[src/rtl/mem_pkg.sv]
// Shared definitions for the data-memory access path: access-size encodings,
// controller states and request legality helpers.
`ifndef RAM_ADDRESS_BITWIDTH
`define RAM_ADDRESS_BITWIDTH 12
`endif

package mem_pkg;

    localparam logic [2:0] MEM_B  = 3'b000;
    localparam logic [2:0] MEM_H  = 3'b001;
    localparam logic [2:0] MEM_W  = 3'b010;
    localparam logic [2:0] MEM_BU = 3'b100;
    localparam logic [2:0] MEM_HU = 3'b101;

    typedef enum logic [2:0] {
        IDLE   = 3'd0,
        ACCESS = 3'd1,
        MERGE  = 3'd2,
        WRITE  = 3'd3,
        RESP   = 3'd4
    } mem_state_t;

    function automatic logic mem_misaligned(input logic [2:0] funct3, input logic [1:0] addr_lo);
        logic r_mis;
        r_mis = 1'b0;
        case (funct3)
            MEM_H, MEM_HU: r_mis = addr_lo[0];
            MEM_W:         r_mis = (addr_lo != 2'b00);
            default:       r_mis = 1'b0;
        endcase
        return r_mis;
    endfunction

    // Stores have no unsigned variants, so BU/HU are only legal for loads.
    function automatic logic mem_funct3_legal(input logic we, input logic [2:0] funct3);
        logic r_ok;
        r_ok = 1'b0;
        case (funct3)
            MEM_B, MEM_H, MEM_W: r_ok = 1'b1;
            MEM_BU, MEM_HU:      r_ok = ~we;
            default:             r_ok = 1'b0;
        endcase
        return r_ok;
    endfunction

endpackage

[src/rtl/mem_load_align.sv]
// Picks the addressed byte/halfword out of a RAM word and sign- or zero-extends it.
// Purely combinational so the instruction-fetch path can share it.
module mem_load_align
    import mem_pkg::*;
(
    input  logic [31:0] i_word,
    input  logic [1:0]  i_addr_lo,
    input  logic [2:0]  i_funct3,
    output logic [31:0] o_data
);

    logic [7:0]  w_byte;
    logic [15:0] w_half;

    // Lane selection and extension
    always_comb begin
        w_byte = 8'd0;
        w_half = 16'd0;
        o_data = 32'd0;
        case (i_addr_lo)
            2'b00:   w_byte = i_word[7:0];
            2'b01:   w_byte = i_word[15:8];
            2'b10:   w_byte = i_word[23:16];
            2'b11:   w_byte = i_word[31:24];
            default: w_byte = 8'd0;
        endcase
        if (i_addr_lo[1]) begin
            w_half = i_word[31:16];
        end else begin
            w_half = i_word[15:0];
        end
        case (i_funct3)
            MEM_B:   o_data = {{24{w_byte[7]}}, w_byte};
            MEM_BU:  o_data = {24'd0, w_byte};
            MEM_H:   o_data = {{16{w_half[15]}}, w_half};
            MEM_HU:  o_data = {16'd0, w_half};
            MEM_W:   o_data = i_word;
            default: o_data = 32'd0;
        endcase
    end

endmodule

[src/rtl/mem_access_unit.sv]
// Load/store unit in front of a word-wide RAM with one-cycle registered reads.
// Sub-word stores are done as read-modify-write since the RAM has no byte enables.
`ifndef RAM_ADDRESS_BITWIDTH
`define RAM_ADDRESS_BITWIDTH 12
`endif

module mem_access_unit
    import mem_pkg::*;
#(
    parameter int ADDR_W = `RAM_ADDRESS_BITWIDTH
) (
    input  logic              clk,
    input  logic              rstn,
    input  logic              req_valid,
    output logic              req_ready,
    input  logic              req_we,
    input  logic [2:0]        req_funct3,
    input  logic [ADDR_W-1:0] req_addr,
    input  logic [31:0]       req_wdata,
    output logic              resp_valid,
    input  logic              resp_ready,
    output logic [31:0]       resp_rdata,
    output logic              resp_err,
    output logic              ram_we,
    output logic [ADDR_W-1:0] ram_address,
    output logic [31:0]       ram_wdata,
    input  logic [31:0]       ram_rdata
);

    mem_state_t        r_state;
    logic              r_we;
    logic [2:0]        r_funct3;
    logic [1:0]        r_addr_lo;
    logic              r_req_ready;
    logic              r_resp_valid;
    logic [31:0]       r_resp_rdata;
    logic              r_resp_err;
    logic [ADDR_W-1:0] r_ram_address;
    logic [31:0]       r_ram_wdata;

    logic              w_illegal;
    logic              w_word_store;
    logic [31:0]       w_load_data;
    logic [31:0]       w_merge_word;

    assign w_illegal    = ~mem_funct3_legal(req_we, req_funct3) | mem_misaligned(req_funct3, req_addr[1:0]);
    assign w_word_store = r_we & (r_funct3 == MEM_W);

    // A write that coincides with reset is dropped by gating on rstn.
    assign ram_we      = rstn & (((r_state == ACCESS) & w_word_store) | (r_state == WRITE));
    assign ram_address = r_ram_address;
    assign ram_wdata   = r_ram_wdata;
    assign req_ready   = r_req_ready;
    assign resp_valid  = r_resp_valid;
    assign resp_rdata  = r_resp_rdata;
    assign resp_err    = r_resp_err;

    mem_load_align u_load_align (
        .i_word    (ram_rdata),
        .i_addr_lo (r_addr_lo),
        .i_funct3  (r_funct3),
        .o_data    (w_load_data)
    );

    // Merge the store data (still held in r_ram_wdata) into the word read back from RAM
    always_comb begin
        w_merge_word = ram_rdata;
        if (r_funct3 == MEM_H) begin
            if (r_addr_lo[1]) begin
                w_merge_word[31:16] = r_ram_wdata[15:0];
            end else begin
                w_merge_word[15:0] = r_ram_wdata[15:0];
            end
        end else begin
            case (r_addr_lo)
                2'b00:   w_merge_word[7:0]   = r_ram_wdata[7:0];
                2'b01:   w_merge_word[15:8]  = r_ram_wdata[7:0];
                2'b10:   w_merge_word[23:16] = r_ram_wdata[7:0];
                2'b11:   w_merge_word[31:24] = r_ram_wdata[7:0];
                default: w_merge_word        = ram_rdata;
            endcase
        end
    end

    // Transaction controller with registered handshake, response and RAM bus outputs
    always_ff @(posedge clk) begin
        if (!rstn) begin
            r_state       <= IDLE;
            r_we          <= 1'b0;
            r_funct3      <= 3'd0;
            r_addr_lo     <= 2'd0;
            r_req_ready   <= 1'b1;
            r_resp_valid  <= 1'b0;
            r_resp_rdata  <= 32'd0;
            r_resp_err    <= 1'b0;
            r_ram_address <= '0;
            r_ram_wdata   <= 32'd0;
        end else begin
            case (r_state)
                IDLE: begin
                    if (req_valid) begin
                        r_we         <= req_we;
                        r_funct3     <= req_funct3;
                        r_addr_lo    <= req_addr[1:0];
                        r_req_ready  <= 1'b0;
                        r_resp_rdata <= 32'd0;
                        if (w_illegal) begin
                            r_resp_err   <= 1'b1;
                            r_resp_valid <= 1'b1;
                            r_state      <= RESP;
                        end else begin
                            r_resp_err    <= 1'b0;
                            r_ram_address <= {req_addr[ADDR_W-1:2], 2'b00};
                            if (req_we) begin
                                r_ram_wdata <= req_wdata;
                            end
                            r_state <= ACCESS;
                        end
                    end
                end
                ACCESS: begin
                    if (w_word_store) begin
                        r_resp_valid <= 1'b1;
                        r_state      <= RESP;
                    end else begin
                        r_state <= MERGE;
                    end
                end
                MERGE: begin
                    if (r_we) begin
                        r_ram_wdata <= w_merge_word;
                        r_state     <= WRITE;
                    end else begin
                        r_resp_rdata <= w_load_data;
                        r_resp_valid <= 1'b1;
                        r_state      <= RESP;
                    end
                end
                WRITE: begin
                    r_resp_valid <= 1'b1;
                    r_state      <= RESP;
                end
                RESP: begin
                    if (resp_ready) begin
                        r_resp_valid <= 1'b0;
                        r_req_ready  <= 1'b1;
                        r_state      <= IDLE;
                    end
                end
                default: begin
                    r_resp_valid <= 1'b0;
                    r_req_ready  <= 1'b1;
                    r_state      <= IDLE;
                end
            endcase
        end
    end

endmodule

[config.mk]
export PLATFORM = ihp-sg13g2
export DESIGN_NAME = mem_access_unit
export DESIGN_NICKNAME = d
export VERILOG_FILES = /design/src/rtl/mem_pkg.sv /design/src/rtl/mem_load_align.sv /design/src/rtl/mem_access_unit.sv
export SDC_FILE = /design/constraint.sdc
export NUM_CORES = 1
export LEC_CHECK = 0
export BUFFER_PORTS_ARGS = -buffer_cell sg13g2_buf_2
export CAP_MARGIN = 20
export CORE_ASPECT_RATIO = 1.5
export CORE_MARGIN = 24
export CORE_UTILIZATION = 42
export DETAILED_ROUTE_END_ITERATION = 7
export HOLD_SLACK_MARGIN = 0.1
export PLACE_DENSITY = 0.82
export SYNTH_ARGS = -nofsm -noshare
export SYNTH_HDL_FRONTEND = slang
export SYNTH_SLANG_ARGS = --single-unit
[constraint.sdc]
create_clock -name clk -period 1.1 [get_ports clk]
set_input_delay 0.165 -clock clk [delete_from_list [all_inputs] [get_ports clk]]
set_output_delay 0.165 -clock clk [all_outputs]
set_load 0.02 [all_outputs]
# Word-level counts from Yosys, hierarchy flattened
# Cells that the tools add are included.
# Widths: inputs -> output; s select.
[classes]
addsub = 0
multipliers = 0
n_div = 0
n_lt_le_gt_ge = 0
n_eq_ne = 25
shifts = 0
n_mux = 36
n_bitwise = 9
reduce_logical = 19
[op_table]
columns = ["op", "n"]
rows = [
  ["$mux 32", 7],
  ["$pmux 32 s5", 1],
  ["$pmux 32 s2", 2],
  ["$mux 16", 3],
  ["$mux 8", 4],
  ["$pmux 8 s4", 1],
  ["$ne 2x2->1 const B", 8],
  ["$eq 3x3->1 const B", 5],
  ["$mux 3", 5],
  ["$pmux 3 s5", 1],
  ["$eq 3x2->1 const B", 4],
  ["$reduce_and 5->1", 2],
  ["$eq 3x1->1 const B", 3],
  ["$logic_not 3->1", 3],
  ["$reduce_and 3->1", 3],
  ["$mux 1", 8],
  ["$reduce_and 7->1", 1],
  ["$ne 3x3->1 const B", 2],
  ["$reduce_and 6->1", 1],
  ["$reduce_or 3->1", 2],
  ["$pmux 1 s5", 1],
  ["$eq 2x2->1 const B", 2],
  ["$not 1->1", 4],
  ["$pmux 1 s2", 2],
  ["8 further kinds", 14],
]
[totals]
register_bits = 86
latchBits = 0
mem_bits_rw = 0
rom_bits = 0
input_bits = 84
out_inout_bits = 80
mem_count = 0

# Longest topological paths before layout
# Gate-level depths: netlist of the first run.
[logic_depth]
word_depth = 8
mapped_depth = 8

# Hierarchy
# From an unflattened synthesis of the first run, not the netlist that was laid out.
[unflattened]
hier_cells = 606
hier_area_um2 = 9917.3
[modules_own_cells]
columns = ["mod", "n_inst", "cells_each", "area_per_inst_um2", "seq_area_each_um2"]
rows = [
  ["mem_access_unit", 1, 499, 8851.1, 4213.0],
  ["mem_load_align", 1, 107, 1066.2, 0.0],
]

# Worst setup path after synthesis of the first run
# OpenSTA, ideal clock, no wires.
[synth_path]
kind = "register -> register"
from = "register r_state[2]"
to = "register r_ram_wdata[10], in the netlist ram_wdata[10]"
arrival_ns = 1.032
t_required_ns = 0.978
path_slack_ns = -0.054
stages_incl_launch_ff = 9
path_buffers = 3
period_less_slack_ns = 1.154
path_cell_list = "dfrbpq_1 or2_1 buf_4 a21o_1 or2_1 buf_2 a21oi_2 buf_4 mux2_1"
[synth_via]
elab_chain_len = 3
[synth_rtl]
columns = ["item", "line", "rtl"]
rows = [
  ["start, declared", "mem_access_unit.sv:30", "mem_state_t r_state;"],
  ["start signal, assigned", "mem_access_unit.sv:88", "r_state <= IDLE;"],
  ["start signal, assigned", "mem_access_unit.sv:110", "r_state <= RESP;"],
  ["start signal, assigned", "mem_access_unit.sv:117", "r_state <= ACCESS;"],
  ["$eq 3x2->1 / $logic_not 3->1 (equally long branches)", "mem_access_unit.sv:99", "case (r_state)"],
  ["$ne 3x3->1 (no line) (tied with other cells)", "n/a", ""],
  ["$reduce_and 6->1 (no line)", "n/a", ""],
  ["end signal, assigned", "mem_access_unit.sv:115", "r_ram_wdata <= req_wdata;"],
  ["end signal, assigned", "mem_access_unit.sv:131", "r_ram_wdata <= w_merge_word;"],
  ["end, declared", "mem_access_unit.sv:39", "logic [31:0] r_ram_wdata;"],
]
# Parallel ways exist; a longest one is shown, timed or not.
# A chain may end at the register's enable or synchronous reset.

# Worst setup path after layout of the first run
[layout_path]
from = "register r_funct3[2]"
to = "output ram_we"
[layout_via]
elab_chain_len = 5
[layout_rtl]
columns = ["item", "line", "rtl"]
rows = [
  ["start, declared", "mem_access_unit.sv:32", "logic [2:0] r_funct3;"],
  ["start signal, assigned", "mem_access_unit.sv:103", "r_funct3 <= req_funct3;"],
  ["$eq 3x2->1", "mem_access_unit.sv:47", "assign w_word_store = r_we & (r_funct3 == MEM_W);"],
  ["$and 1x1->1", "mem_access_unit.sv:47", ""],
  ["$and 1x1->1", "mem_access_unit.sv:50", "assign ram_we = rstn & (((r_state == ACCESS) & w_word_store) | (r_state == WRITE));"],
  ["$or 1x1->1", "mem_access_unit.sv:50", ""],
  ["$and 1x1->1", "mem_access_unit.sv:50", ""],
  ["end, declared", "mem_access_unit.sv:24", "output logic ram_we,"],
]
# Every way passes these cells.

==> results of run 1 <==
[placed cells by master (no fill, tap or decap), types with 21 or more instances in the layout]
| master | n |
|---|---|
| sg13g2_dfrbpq_1 | 78 |
| sg13g2_nor3_1 | 37 |
| sg13g2_mux2_1 | 27 |
| sg13g2_buf_1 | 79 |
| sg13g2_buf_8 | 21 |
| sg13g2_a21oi_1 | 51 |
| sg13g2_nand2_1 | 37 |
| sg13g2_buf_2 | 193 |
| sg13g2_o21ai_1 | 72 |
| sg13g2_tiehi | 86 |
[power by group]
| group | switching, mW | internal, mW | total, mW |
|---|---|---|---|
| combinational | 1.34 | 1.17 | 2.50 |
| sequential | 0.149 | 4.67 | 4.82 |
| clock | 1.06 | 2.24 | 3.30 |
| total | 2.54 | 8.08 | 10.6 |
[flip-flops by register name (all words and copies together) (netlist names)]
signal       count
r_addr_lo        2
req_ready        1
ram_wdata       32
r_funct3         3
r_state          3
r_we             1
resp_valid       1
resp_rdata      32
resp_err         1
ram_address     10
[critical path, cell delays in order, from the launching register on]
cell and delay, ns:
sg13g2_dfrbpq_2 0.21, sg13g2_inv_2 0.08, sg13g2_nand3_1 0.14, sg13g2_and2_1 0.12
sg13g2_nor3_2 0.09, sg13g2_buf_2 0.13
[final timing paths]
path / endpoint / cells past startpoint
setup / recovery: ram_we / 5
hold / removal: ram_wdata[21]$_SDFFE_PN0P_ / 3
setup reg to reg: resp_rdata[14]$_SDFFE_PN0P_ / 7
hold reg to reg: resp_rdata[19]$_SDFFE_PN0P_ / 2
[layout make-up]
cell class,count,area [um^2]
Inverter,5,43.5
Multi-Input combinational cell,414,4570
Clock inverter,10,54.4
Tie cell,88,639
Clock buffer,21,778
Sequential cell,86,4230
Fill cell,1054,7750
Timing Repair Buffer,323,3340
[metrics by stage]
stage	instance area (um^2)	hold slack, ns	cells	util
after detailed placement	11900	0.278	878	0.555
after global routing	13700	0.104	947	0.638
after floorplan	9830	0.271	648	-
after global placement	11900	0.273	878	0.555
after CTS	13200	0.101	940	0.618
final	13700	0.119	947	0.638
[cells by family after synthesis]
group,after synthesis,share of synthesized area
multiplexers,34,0.0827
AO/OA/AOI/OAI,186,0.205
AND/OR/NAND/NOR,194,0.192
other,2,0.00159
flip-flops,86,0.460
buffers and inverters,60,0.0583
[layer usage]
metal   vias to the layer above  GRT usage  wire (um)
Metal5                        -          0          0
Metal1                     2781          -          -
Metal3                      290      0.143      12100
Metal2                     2625      0.255      14700
Metal4                        0    0.00635       2140
[repair_timing]
item	CTS	global route
cloned	0	0
hold endpoints to repair	19	1
gates resized for setup	33	66
hold buffers	19	1
endpoints found under the setup margin	81	82
pin swaps	21	50
setup buffers	52	14
==> results.txt, run 1 <==
The normalized max-slew margin came out at 0.888. The synthesized design contains 86 register bits. The CTS clock-pin slew for the worst setup and hold paths was 0.03 ns; the mean instance size in the synthesized netlist was 16.3 um^2. The flow ran to the end, but the final reports show violations. Peak clock frequency supported by timing: 817 MHz. The count of buffers added on input and output ports is 161.

The first TritonRoute pass finished after 5 iterations. The gate count after technology mapping is 562, and the vias per cell is 6.01. OpenSTA, run right after detailed placement, puts the worst setup slack at -0.236 ns. The region available for standard cell placement spans 21400 um^2.

The post-synthesis to final-layout area growth was 49.2%; the largest fanout of any net on the critical path was 5. By count the netlist is led by sg13g2_dfrbpq_1, sg13g2_o21ai_1, sg13g2_a21oi_1. By area the synthesized netlist is led by sg13g2_dfrbpq_1, sg13g2_o21ai_1, sg13g2_a21oi_1, sg13g2_mux2_1, sg13g2_nor3_1. Measured along the y axis, the die boundary spans 229 um. The repair_antennas step left the layout with diodes totalling 0.

The number of warnings reported in the yosys synthesis log came out at 1. For this block, the initial DRC count from the detailed router was 470. The share of the synthesized area in the top cell type is 0.460. The run gives 1 as the max-fanout violation count. The area enclosed by the die boundary is 38600 um^2. The antenna violation net count after detailed routing came out at 0.

The share of post-route cells with drive strength above 1 works out to 0.327. After detailed routing, the number of remaining DRC violations is 0. The startpoint identified for the worst hold timing path is ram_rdata[21]. Data on the critical path arrives at its endpoint at 1.06 ns.

The final-report setup violation count was 50; the half-perimeter wire length of the detailed placement result was 22500 um. The run gives 86 as the sink count of the clock tree. The tools report the placer congestion estimate as 0.581. The worst clock skew is 0.00599 ns, and the area of the mapped netlist is 9150 um^2. The tools report the effective utilization at floorplan as 0.428.

The logs give 0.460 for the sequential element share of the synthesized area and 2 for the deepest clock path buffer count. The worst min-delay path class is in -> reg. The worst setup path is captured at a primary output.

After detailed routing, the average wire length per cell comes to 30.5 um. Share of the clock period used by the worst path: 1.11. The commonest register cell after synthesis is sg13g2_dfrbpq_1.

After the last flow step, the layout net total stands at 1019. The global-route wire length before repair was 40700 um. The CTS root buffer was sg13g2_buf_8. Among all cell types in the netlist, the one instantiated most often is sg13g2_dfrbpq_1.

For the worst-skew pair, the clock arrives at the later sink with an insertion delay of 0.30 ns. The floorplan has 47 rows. The worst path setup slack after routing was -0.124 ns. The overflow left after global routing was 0.

The logs give 0.0977 for the total global routing track utilization and 0 for the max capacitance violation total. The reg-to-reg setup timing slack came out at -0.10 ns. In this run the worst setup path begins at r_funct3[2]$_SDFFE_PN0P_. TritonCTS created 17 clock buffers.

For the maximum VDD drop, the log shows 17.6 mV. The detailed router placed 5696 vias in this run. The logs give 0 for the number of endpoints with negative hold slack in the final report and -1.78 ns for the setup TNS after final layout. Static power due to leakage: 594 nW.

The cell type with the highest aggregate area in the netlist was sg13g2_dfrbpq_1. In this run the critical register-to-register path is launched from r_funct3[1]$_SDFFE_PN0P_. The run gives 28900 um as the total length of routed wires.

The synthesized netlist contains 34 unique library cells. The ratio of total power to cell area is 778 nW/um^2. Data on the critical path is required at its endpoint by 0.94 ns. The horizontal die dimension was 169 um; the final max-slew violation count was 0.

STA classifies the critical path startpoint as a register. The final reports fail on max-fanout violations, negative setup slack. Transition time at the pin with the least slew margin: 0.280 ns. The routed design could run at a clock period as short as 1.22 ns. The pin count of the biggest net entering global routing was 17; the via count of the first global-routing pass was 5487.

The initial antenna violation count is 0. For the tap cell count, the log shows 0. The H-tree was split into 4 levels.

By startpoint and endpoint, the worst setup path is classified as reg -> out. Setup repair after global routing could not meet its margin everywhere. TritonCTS built the clock tree. 164 I/O pins were placed. Summing internal, switching and leakage power gives 10.6 mW.
Note: power is estimated with default switching activity, not from simulation.
==> run 2: changes to the inputs <==
--- a/config.mk
+++ b/config.mk
@@ -5,6 +5,7 @@
 export SDC_FILE = /design/constraint.sdc
 export NUM_CORES = 1
 export LEC_CHECK = 0
+export ABC_AREA = 1
 export BUFFER_PORTS_ARGS = -buffer_cell sg13g2_buf_2
 export CAP_MARGIN = 20
 export CORE_ASPECT_RATIO = 1.5
@@ -12,7 +13,7 @@
 export CORE_UTILIZATION = 42
 export DETAILED_ROUTE_END_ITERATION = 7
 export HOLD_SLACK_MARGIN = 0.1
-export PLACE_DENSITY = 0.82
+export PLACE_DENSITY = 0.78
 export SYNTH_ARGS = -nofsm -noshare
 export SYNTH_HDL_FRONTEND = slang
 export SYNTH_SLANG_ARGS = --single-unit
==> constraint.sdc (replaced) <==
create_clock -name clk -period 1.5 [get_ports clk]
set_input_delay 0.225 -clock clk [delete_from_list [all_inputs] [get_ports clk]]
set_output_delay 0.225 -clock clk [all_outputs]
set_load 0.02 [all_outputs]
==> run 2 against run 1 <==
Effect of this change: the run ends with max-fanout violations unresolved; sequential share of layout area rose by 2.8 points; power is 35% lower; die area up 3.3%; non-clock buffer count shrank 89; via count down 0.95%; final area fell by 8.6%; sequential power is 29% lower; synthesized area grew 4.4%; combinational power shrank 54%; core utilization shrank 7.8 points; setup slack better by 0.21 ns.
==> results.txt, run 2 <==
The CTS root buffer is sg13g2_buf_8. The congestion estimate from routability-driven global placement came to 0.555. The share of the synthesized area in the top cell type was 0.441. The vias per cell is 5.57, and the number of unique standard cell types used by synthesis is 30.

Simple logic cell fraction of the synthesized area: 0.292. The worst hold path begins at req_funct3[1]. The sink count of the clock tree was 86. The checks that failed: max-fanout violations. 164 I/O pins were placed. A synthesized cell averages 13.4 um^2. Dividing the detail-routed wire length by the instance count gives 26.3 um.

The tools report the post-placement cell count as 985. The die is 171 um wide. On the final layout, the worst clock skew is 0.00591 ns. Subtracting the final worst setup slack from the clock period gives 1.41 ns. The initial antenna violation count was 0.

Endpoint kind of the worst setup timing path: a register. Across the placement rows, the number of tap cells is 0. The total global routing track utilization is 0.0891, and the share of post-route cells with drive strength above 1 is 0.227. The via count of the first global-routing pass is 5585, and the CTS buffer count is 17. The number of nets in the layout was 1089; the number of endpoints with negative hold slack in the final report was 0. The logs give 1 for the number of warnings reported in the yosys synthesis log and 16.7 mV for the maximum VDD drop.

The synthesized-area fraction occupied by xor and xnor cells is 0. The effective utilization at floorplan was 0.428. The most common cell after layout, fill and taps aside was sg13g2_nand2_1.

The run gives 0.30 ns as the clock network latency to the later pin of the worst-skew pair. The ratio of total power to cell area is 557 nW/um^2. The worst register-to-register path has a setup slack of 0.09 ns. The launching element type of the critical path was a register. Summed over all cells, the static leakage comes to 663 nW. In the post-synthesis netlist, the biggest area contributors are sg13g2_dfrbpq_1, sg13g2_nand2_1, sg13g2_a21oi_1, sg13g2_o21ai_1, sg13g2_nor2_1. Entering global routing, the biggest net connects 17 pins. The run gives 0.888 as the normalized max-slew margin.

In the post-synthesis netlist, the cell with the most instances is sg13g2_nand2_1. Once layout is complete, the cells apart from fillers number 1013. In the layout the commonest cells are sg13g2_nand2_1, sg13g2_buf_2, sg13g2_a21oi_1. The share of synthesized area spent on multiplexers came out at 0. The tools report the post-layout utilization of the core as 0.560. The largest total area in the synthesized netlist belongs to sg13g2_dfrbpq_1. The run gives 0 as the final max-slew violation count. The arrival time reported for the critical path endpoint is 1.59 ns. The first routing iteration left 417 violations. The logs give 0 for the hold-fix buffer count after cts and 39800 um^2 for the area enclosed by the die boundary.

By count the netlist is led by sg13g2_nand2_1, sg13g2_a21oi_1, sg13g2_dfrbpq_1. Prior to clock tree synthesis, the placed netlist has a worst setup slack of -0.00688 ns. Of all nets on the critical path, the largest fanout is 8.

The tools report the count of H-tree levels built during CTS as 4. Clock-pin slew was measured on the worst setup and hold paths at 0.03 ns. The main combinational cell family by area after synthesis is simple AND/OR/NAND/NOR gates.

TritonCTS built the clock tree. The path class of the tightest hold or removal check is in -> reg. At the pin with the least slew margin, the transition time is 0.282 ns.

Setup repair after global routing left no endpoint under its margin. The fraction of the mapped netlist area in compound gates is 0.177, and the deepest clock path buffer count is 2. The max capacitance violation total is 0. The worst reg-to-reg path cell count is 11, and the final total power is 6.96 mW. The setup path with the least slack is of type reg -> reg.

The worst register-to-register path begins at r_state[2]$_SDFFE_PN0P_. Once detail routing completed, the nets flagged for antenna violations numbered 0. The sequential element share of the synthesized area was 0.441. After layout, the worst setup slack is 0.0899 ns. The most critical setup path has its endpoint at ram_wdata[22]$_SDFFE_PN0P_. Setup violations remaining at the end of the flow were counted as 0. Global routing finished with a remaining overflow of 0.

The max-fanout violation count was 1; the gate count after technology mapping was 714. The placeable core area came out at 22300 um^2. Buffers placed on the I/O ports in this run total 161. The iteration count of the initial detailed-routing pass came out at 5. Detailed-route DRC error count: 0. Counting flops and latches in the post-synthesis netlist gives 86.

The tools report the required arrival time at the worst endpoint as 1.68 ns. The die is 233 um tall. The tools report the floorplan row count as 48. Launch point of the worst path: r_state[2]$_SDFFE_PN0P_. The wire-length estimate of the detail-placed layout is 22500 um. Static timing analysis puts the maximum clock frequency at 709 MHz.

The run finished, with violations left. In the synthesized netlist the dominant register cell turns out to be sg13g2_dfrbpq_1. The run gives 39100 um as the global-route wire length before repair. The share of the clock period used by the worst path was 0.940. The routed layout has 5642 vias. After detailed routing, the total wire length is 26600 um. The endpoint identified for the worst register-to-register timing path is ram_wdata[22]$_SDFFE_PN0P_.

Summing every instance area after synthesis gives 9550 um^2. The post-synthesis to final-layout area growth is 30.7%, and the antenna diode count is 0.
-- run 2: cell families after synthesis --
kind of cell,after synthesis
simple gates,346
compound gates,179
buf+inv,101
flops,86
other cells,2
-- run 2: layout make-up --
| class | instances | area [um^2] |
|---|---|---|
| Fill cell | 1363 | 9810 |
| Multi-Input combinational cell | 525 | 4490 |
| Sequential cell | 86 | 4210 |
| Timing Repair Buffer | 234 | 2030 |
| Clock buffer | 17 | 749 |
| Tie cell | 88 | 639 |
| Inverter | 53 | 316 |
| Clock inverter | 10 | 54.4 |
-- run 2: what timing repair did --
item	in CTS	in global routing
resized for setup	0	2
setup buffers	1	0
pin swaps	1	0
setup endpoints to repair	1	9
-- run 2: layer usage --
layer / up-vias / track usage / wire length, um
Metal1: 2887 / - / -
Metal2: 2541 / 0.226 / 13200
Metal3: 214 / 0.137 / 11700
Metal4: 0 / 0.00265 / 1630
Metal5: - / 0 / 0
-- run 2: how the worst min path moves through the flow --
| stage | to | slack, ns | cells past startpoint |
|---|---|---|---|
| floorplan | r_we$_SDFFE_PN0P_ | 0.30 | 2 |
| global placement | ram_address[8]$_SDFFE_PN0P_ | 0.27 | 2 |
| detailed placement | ram_address[3]$_SDFFE_PN0P_ | 0.28 | 2 |
| CTS | r_funct3[1]$_SDFFE_PN0P_ | 0.11 | 3 |
| global route | ram_wdata[29]$_SDFFE_PN0P_ | 0.11 | 3 |
| finish | r_funct3[1]$_SDFFE_PN0P_ | 0.12 | 3 |
-- run 2: where the power goes --
group | internal, mW | total [mW] | switching [mW]
Combinational | 0.424 | 1.15 | 0.730
Clock | 1.61 | 2.37 | 0.756
Sequential | 3.35 | 3.43 | 0.0876
Total | 5.39 | 6.96 | 1.57
-- run 2: metrics by stage --
step / instance area [um^2] / TNS (ns) / hold slack [ns]
final: 12500 / 0 / 0.123
after global routing: 12500 / 0 / 0.108
after CTS: 12500 / 0 / 0.113
after detailed placement: 11700 / -0.00708 / 0.280
after global placement: 11700 / 0 / 0.275
after floorplan: 10200 / 0 / 0.301
-- run 2: worst max-delay path: stages, from the launching register on --
cell             delay [ns]
sg13g2_dfrbpq_1        0.23
sg13g2_nor2_2          0.10
sg13g2_nand2_2         0.13
sg13g2_nor2_2          0.14
sg13g2_inv_2           0.05
sg13g2_nand2_2         0.04
sg13g2_nor2b_2         0.05
sg13g2_buf_2           0.12
sg13g2_buf_2           0.10
sg13g2_buf_1           0.14
sg13g2_o21ai_1         0.12
sg13g2_nor2_1          0.06
==> run 3: changes to the inputs <==
--- a/config.mk
+++ b/config.mk
@@ -10,10 +10,10 @@
 export CAP_MARGIN = 20
 export CORE_ASPECT_RATIO = 1.5
 export CORE_MARGIN = 24
-export CORE_UTILIZATION = 42
+export CORE_UTILIZATION = 40
 export DETAILED_ROUTE_END_ITERATION = 7
 export HOLD_SLACK_MARGIN = 0.1
-export PLACE_DENSITY = 0.78
+export PLACE_DENSITY = 0.76
 export SYNTH_ARGS = -nofsm -noshare
 export SYNTH_HDL_FRONTEND = slang
 export SYNTH_SLANG_ARGS = --single-unit
==> run 3 against run 2 <==
Effect of this change: the flow still finishes with violations (max-fanout violations); fmax down 2.2%; non-clock buffer count up 1; final cell count about the same; final area up 0.33%; critical path type is now in -> reg; critical endpoint is now ram_wdata[16]$_SDFFE_PN0P_; largest power group unchanged.
==> results.txt, run 3 (same netlist as run 2, synthesis figures left out) <==
The ratio of total power to cell area is 555 nW/um^2. Compared with the post-synthesis result, the final layout area differs by 31.1%. During placement, the flow inserted port buffers numbering 161.

The final routed wire length divided by cell count works out to 26.3 um. Dividing the detail-routed via count by the number of cells gives 5.45. On the critical path the largest part of the delay comes from buffers and inverters. The startpoint identified for the worst register-to-register timing path is r_state[2]$_SDFFE_PN0P_.

Setup repair after global routing could not meet its margin everywhere. TritonCTS built the clock tree. At the worst endpoint, the arrival time is 1.63 ns.

Leaving out fill and tap cells, the most frequent cell in the layout is sg13g2_nand2_1. Final hold analysis gives a worst-case slack of 0.135 ns. The largest single stage delay on the critical path is 0.37 ns.

In this run the worst hold path is classified as in -> reg. The run gives 5451 as the via count of the first global-routing pass. For the global-route track usage on Metal2, the log shows 0.223. Buffers inserted during clock tree synthesis total 17.

Walking the worst path, the cells encountered are dlygate4sd3_1, buf_2, inv_2, nand3_1, nand3_1, nand2_2, nor2b_2, buf_2, buf_1, nand2_1, a21oi_1, nor2_1. Overall power consumption after layout is estimated at 6.96 mW. The global-route wire length before repair is 38600 um. After clock tree synthesis, the clock-pin slew on the worst setup and hold paths is 0.03 ns. STA puts the critical path data required time at 1.69 ns.

The run gives 1.58 mW as the switching component of the power. For the worst flop-to-flop path, the logic depth is 10. The share of post-route cells with drive strength above 1 was 0.223.

The Metal3 usage in global routing is 0.127. The endpoint identified for the worst register-to-register timing path is ram_wdata[25]$_SDFFE_PN0P_. IR analysis of the VDD net gives a maximum drop of 14.0 mV. The sequential power share came out at 0.494. The cell at the slowest stage of the critical path was sg13g2_dlygate4sd3_1.

For the number of nets in the layout, the log shows 1090. Clock latency on the worst-skew pair, taken at its later pin, is 0.31 ns. The share of the clock period used by the worst path came out at 0.961.

The internal power of the cells totals 5.38 mW. Summed over all layers, the global routing overflow is 0. The path type of the worst setup path was in -> reg. The first detailed-routing pass took 4 iterations.

Worst-case hold path end point: ram_address[4]$_SDFFE_PN0P_. At the placement stage, the worst setup path has a slack of 0.137 ns. Measured along the y axis, the die boundary spans 237 um. For the via count, the log shows 5529. Static timing analysis puts the maximum clock frequency at 694 MHz. The antenna diode count was 0; the worst path setup slack after routing was 0.0581 ns. The placeable core area is 23300 um^2. For the antenna violation net count after detailed routing, the log shows 0. The most used routing layer in global routing is Metal2. The run gives 0.341 as the proportion of power drawn by the clock network. STA classifies the critical path endpoint as a register. The H-tree was split into 4 levels. The run finished, with violations left. The smallest clock period supported by the final layout is computed as 1.44 ns. The startpoint identified for the worst hold timing path is req_addr[4].

Launching element type of the critical path: an input port. For the total Metal3 wirelength after detailed routing, the log shows 11400 um. The tools report the CTS root buffer as sg13g2_buf_8.

The switching share of power came out at 0.226. Leaving out fill and tap cells, the most frequent cells in the layout are sg13g2_nand2_1, sg13g2_buf_2, sg13g2_a21oi_1. For the half-perimeter wire length of the detailed placement result, the log shows 22500 um. The number of primary I/O pins was 164.

The tools report the normalized max-slew margin as 0.880. Counting instances, the worst hold path has a depth of 3. The run gives 0 as the detailed-route DRC error count.

For the total global routing track utilization, the log shows 0.0856. The run gives 0.410 as the effective utilization at floorplan. The tools report the sum of Metal4 wire segment lengths after detailed routing as 1460 um. Global-route Metal4 utilization: 0.00526. The deepest clock path buffer count came out at 2.

The die is 174 um wide. Max capacitance violation total: 0. Together, buffers and inverters on the worst path number 5. The total length of routed wires was 26700 um; the number of DRC markers after the initial detailed-route iteration was 353. Summed over all cells, the static leakage comes to 729 nW. Setup violations remaining at the end of the flow were counted as 0. The reg-to-reg setup timing slack was 0.16 ns; the transition time at the pin with the least slew margin was 0.302 ns. Initial antenna violation count: 0. In the final routing, the length of wire on Metal2 measures 13800 um.

The congestion estimate from routability-driven global placement came to 0.547. The flow inserted 0 tap cells. The max-fanout violation count came out at 1. The tools report the number of endpoints with negative hold slack in the final report as 0. The run gives 0.165 as the part of the total power dissipated in combinational logic. The floorplan row count is 49, and the area enclosed by the die boundary is 41300 um^2. Of all nets on the critical path, the largest fanout is 8. The clock drives 86 sinks. The logs give 0 for the final max-slew violation count and 0.0250 ns for the worst clock skew.

Pin count of the biggest net entering global routing: 17. The final reports fail on max-fanout violations.
-- run 3: stage by stage --
stage | instances | setup TNS (ns) | cell area, um^2 | utilization
after floorplan | 800 | 0 | 10200 | -
after global placement | 979 | 0 | 11600 | 0.498
after detailed placement | 979 | 0 | 11600 | 0.498
after CTS | 1007 | 0 | 12400 | 0.533
after global routing | 1014 | -0.00491 | 12500 | 0.538
final | 1014 | 0 | 12500 | 0.538
-- run 3: final cells by class --
cell class                 count  area (um^2)
clock buffer                  17          749
timing repair buffer         235         2070
sequential                    86         4210
multi-input combinational    525         4490
fill                        1424        10800
inverter                      53          314
clock inverter                10         54.4
tie                           88          639
-- run 3: tightest hold or removal path, stage by stage --
cell	delay [ns]
sg13g2_buf_2	0.06
sg13g2_o21ai_1	0.09
sg13g2_a21oi_1	0.03
-- run 3: repair_timing --
| action | 4_1_cts | 5_1_grt |
|---|---|---|
| endpoints found under the setup margin | 0 | 12 |
| setup buffers | 0 | 1 |
| hold buffers | 1 | 6 |
| endpoints found under the hold margin | 1 | 6 |
| gates resized for setup | 0 | 3 |
-- run 3: layer usage --
layer / share of wire / vias to the layer above
Metal1: - / 2888
Metal2: 0.52 / 2465
Metal3: 0.43 / 176
Metal5: 0 / -
Metal4: 0.055 / 0
-- run 3: how the worst max path moves through the flow --
stage | startpoint | to | slack [ns] | depth (start not counted)
after floorplan | r_state[2]$_SDFFE_PN0P_ | ram_wdata[13]$_SDFFE_PN0P_ | 0.42 | 13
after global placement | r_state[2]$_SDFFE_PN0P_ | resp_rdata[27]$_SDFFE_PN0P_ | 0.17 | 8
after detailed placement | req_we | ram_wdata[11]$_SDFFE_PN0P_ | 0.14 | 11
after CTS | r_funct3[1]$_SDFFE_PN0P_ | ram_we | 0.05 | 6
after global routing | r_funct3[1]$_SDFFE_PN0P_ | ram_we | -0.003 | 6
final | req_funct3[1] | ram_wdata[16]$_SDFFE_PN0P_ | 0.06 | 12
-- run 3: power groups by stage --
stage | Clock [mW] | Sequential, mW | Combinational (mW)
floorplan | 0 | 3.52 | 0.658
global placement | 0 | 3.46 | 1.11
detailed placement | 0 | 3.46 | 1.12
CTS | 2.41 | 3.43 | 1.13
global route | 2.51 | 3.45 | 1.27
finish | 2.37 | 3.44 | 1.15
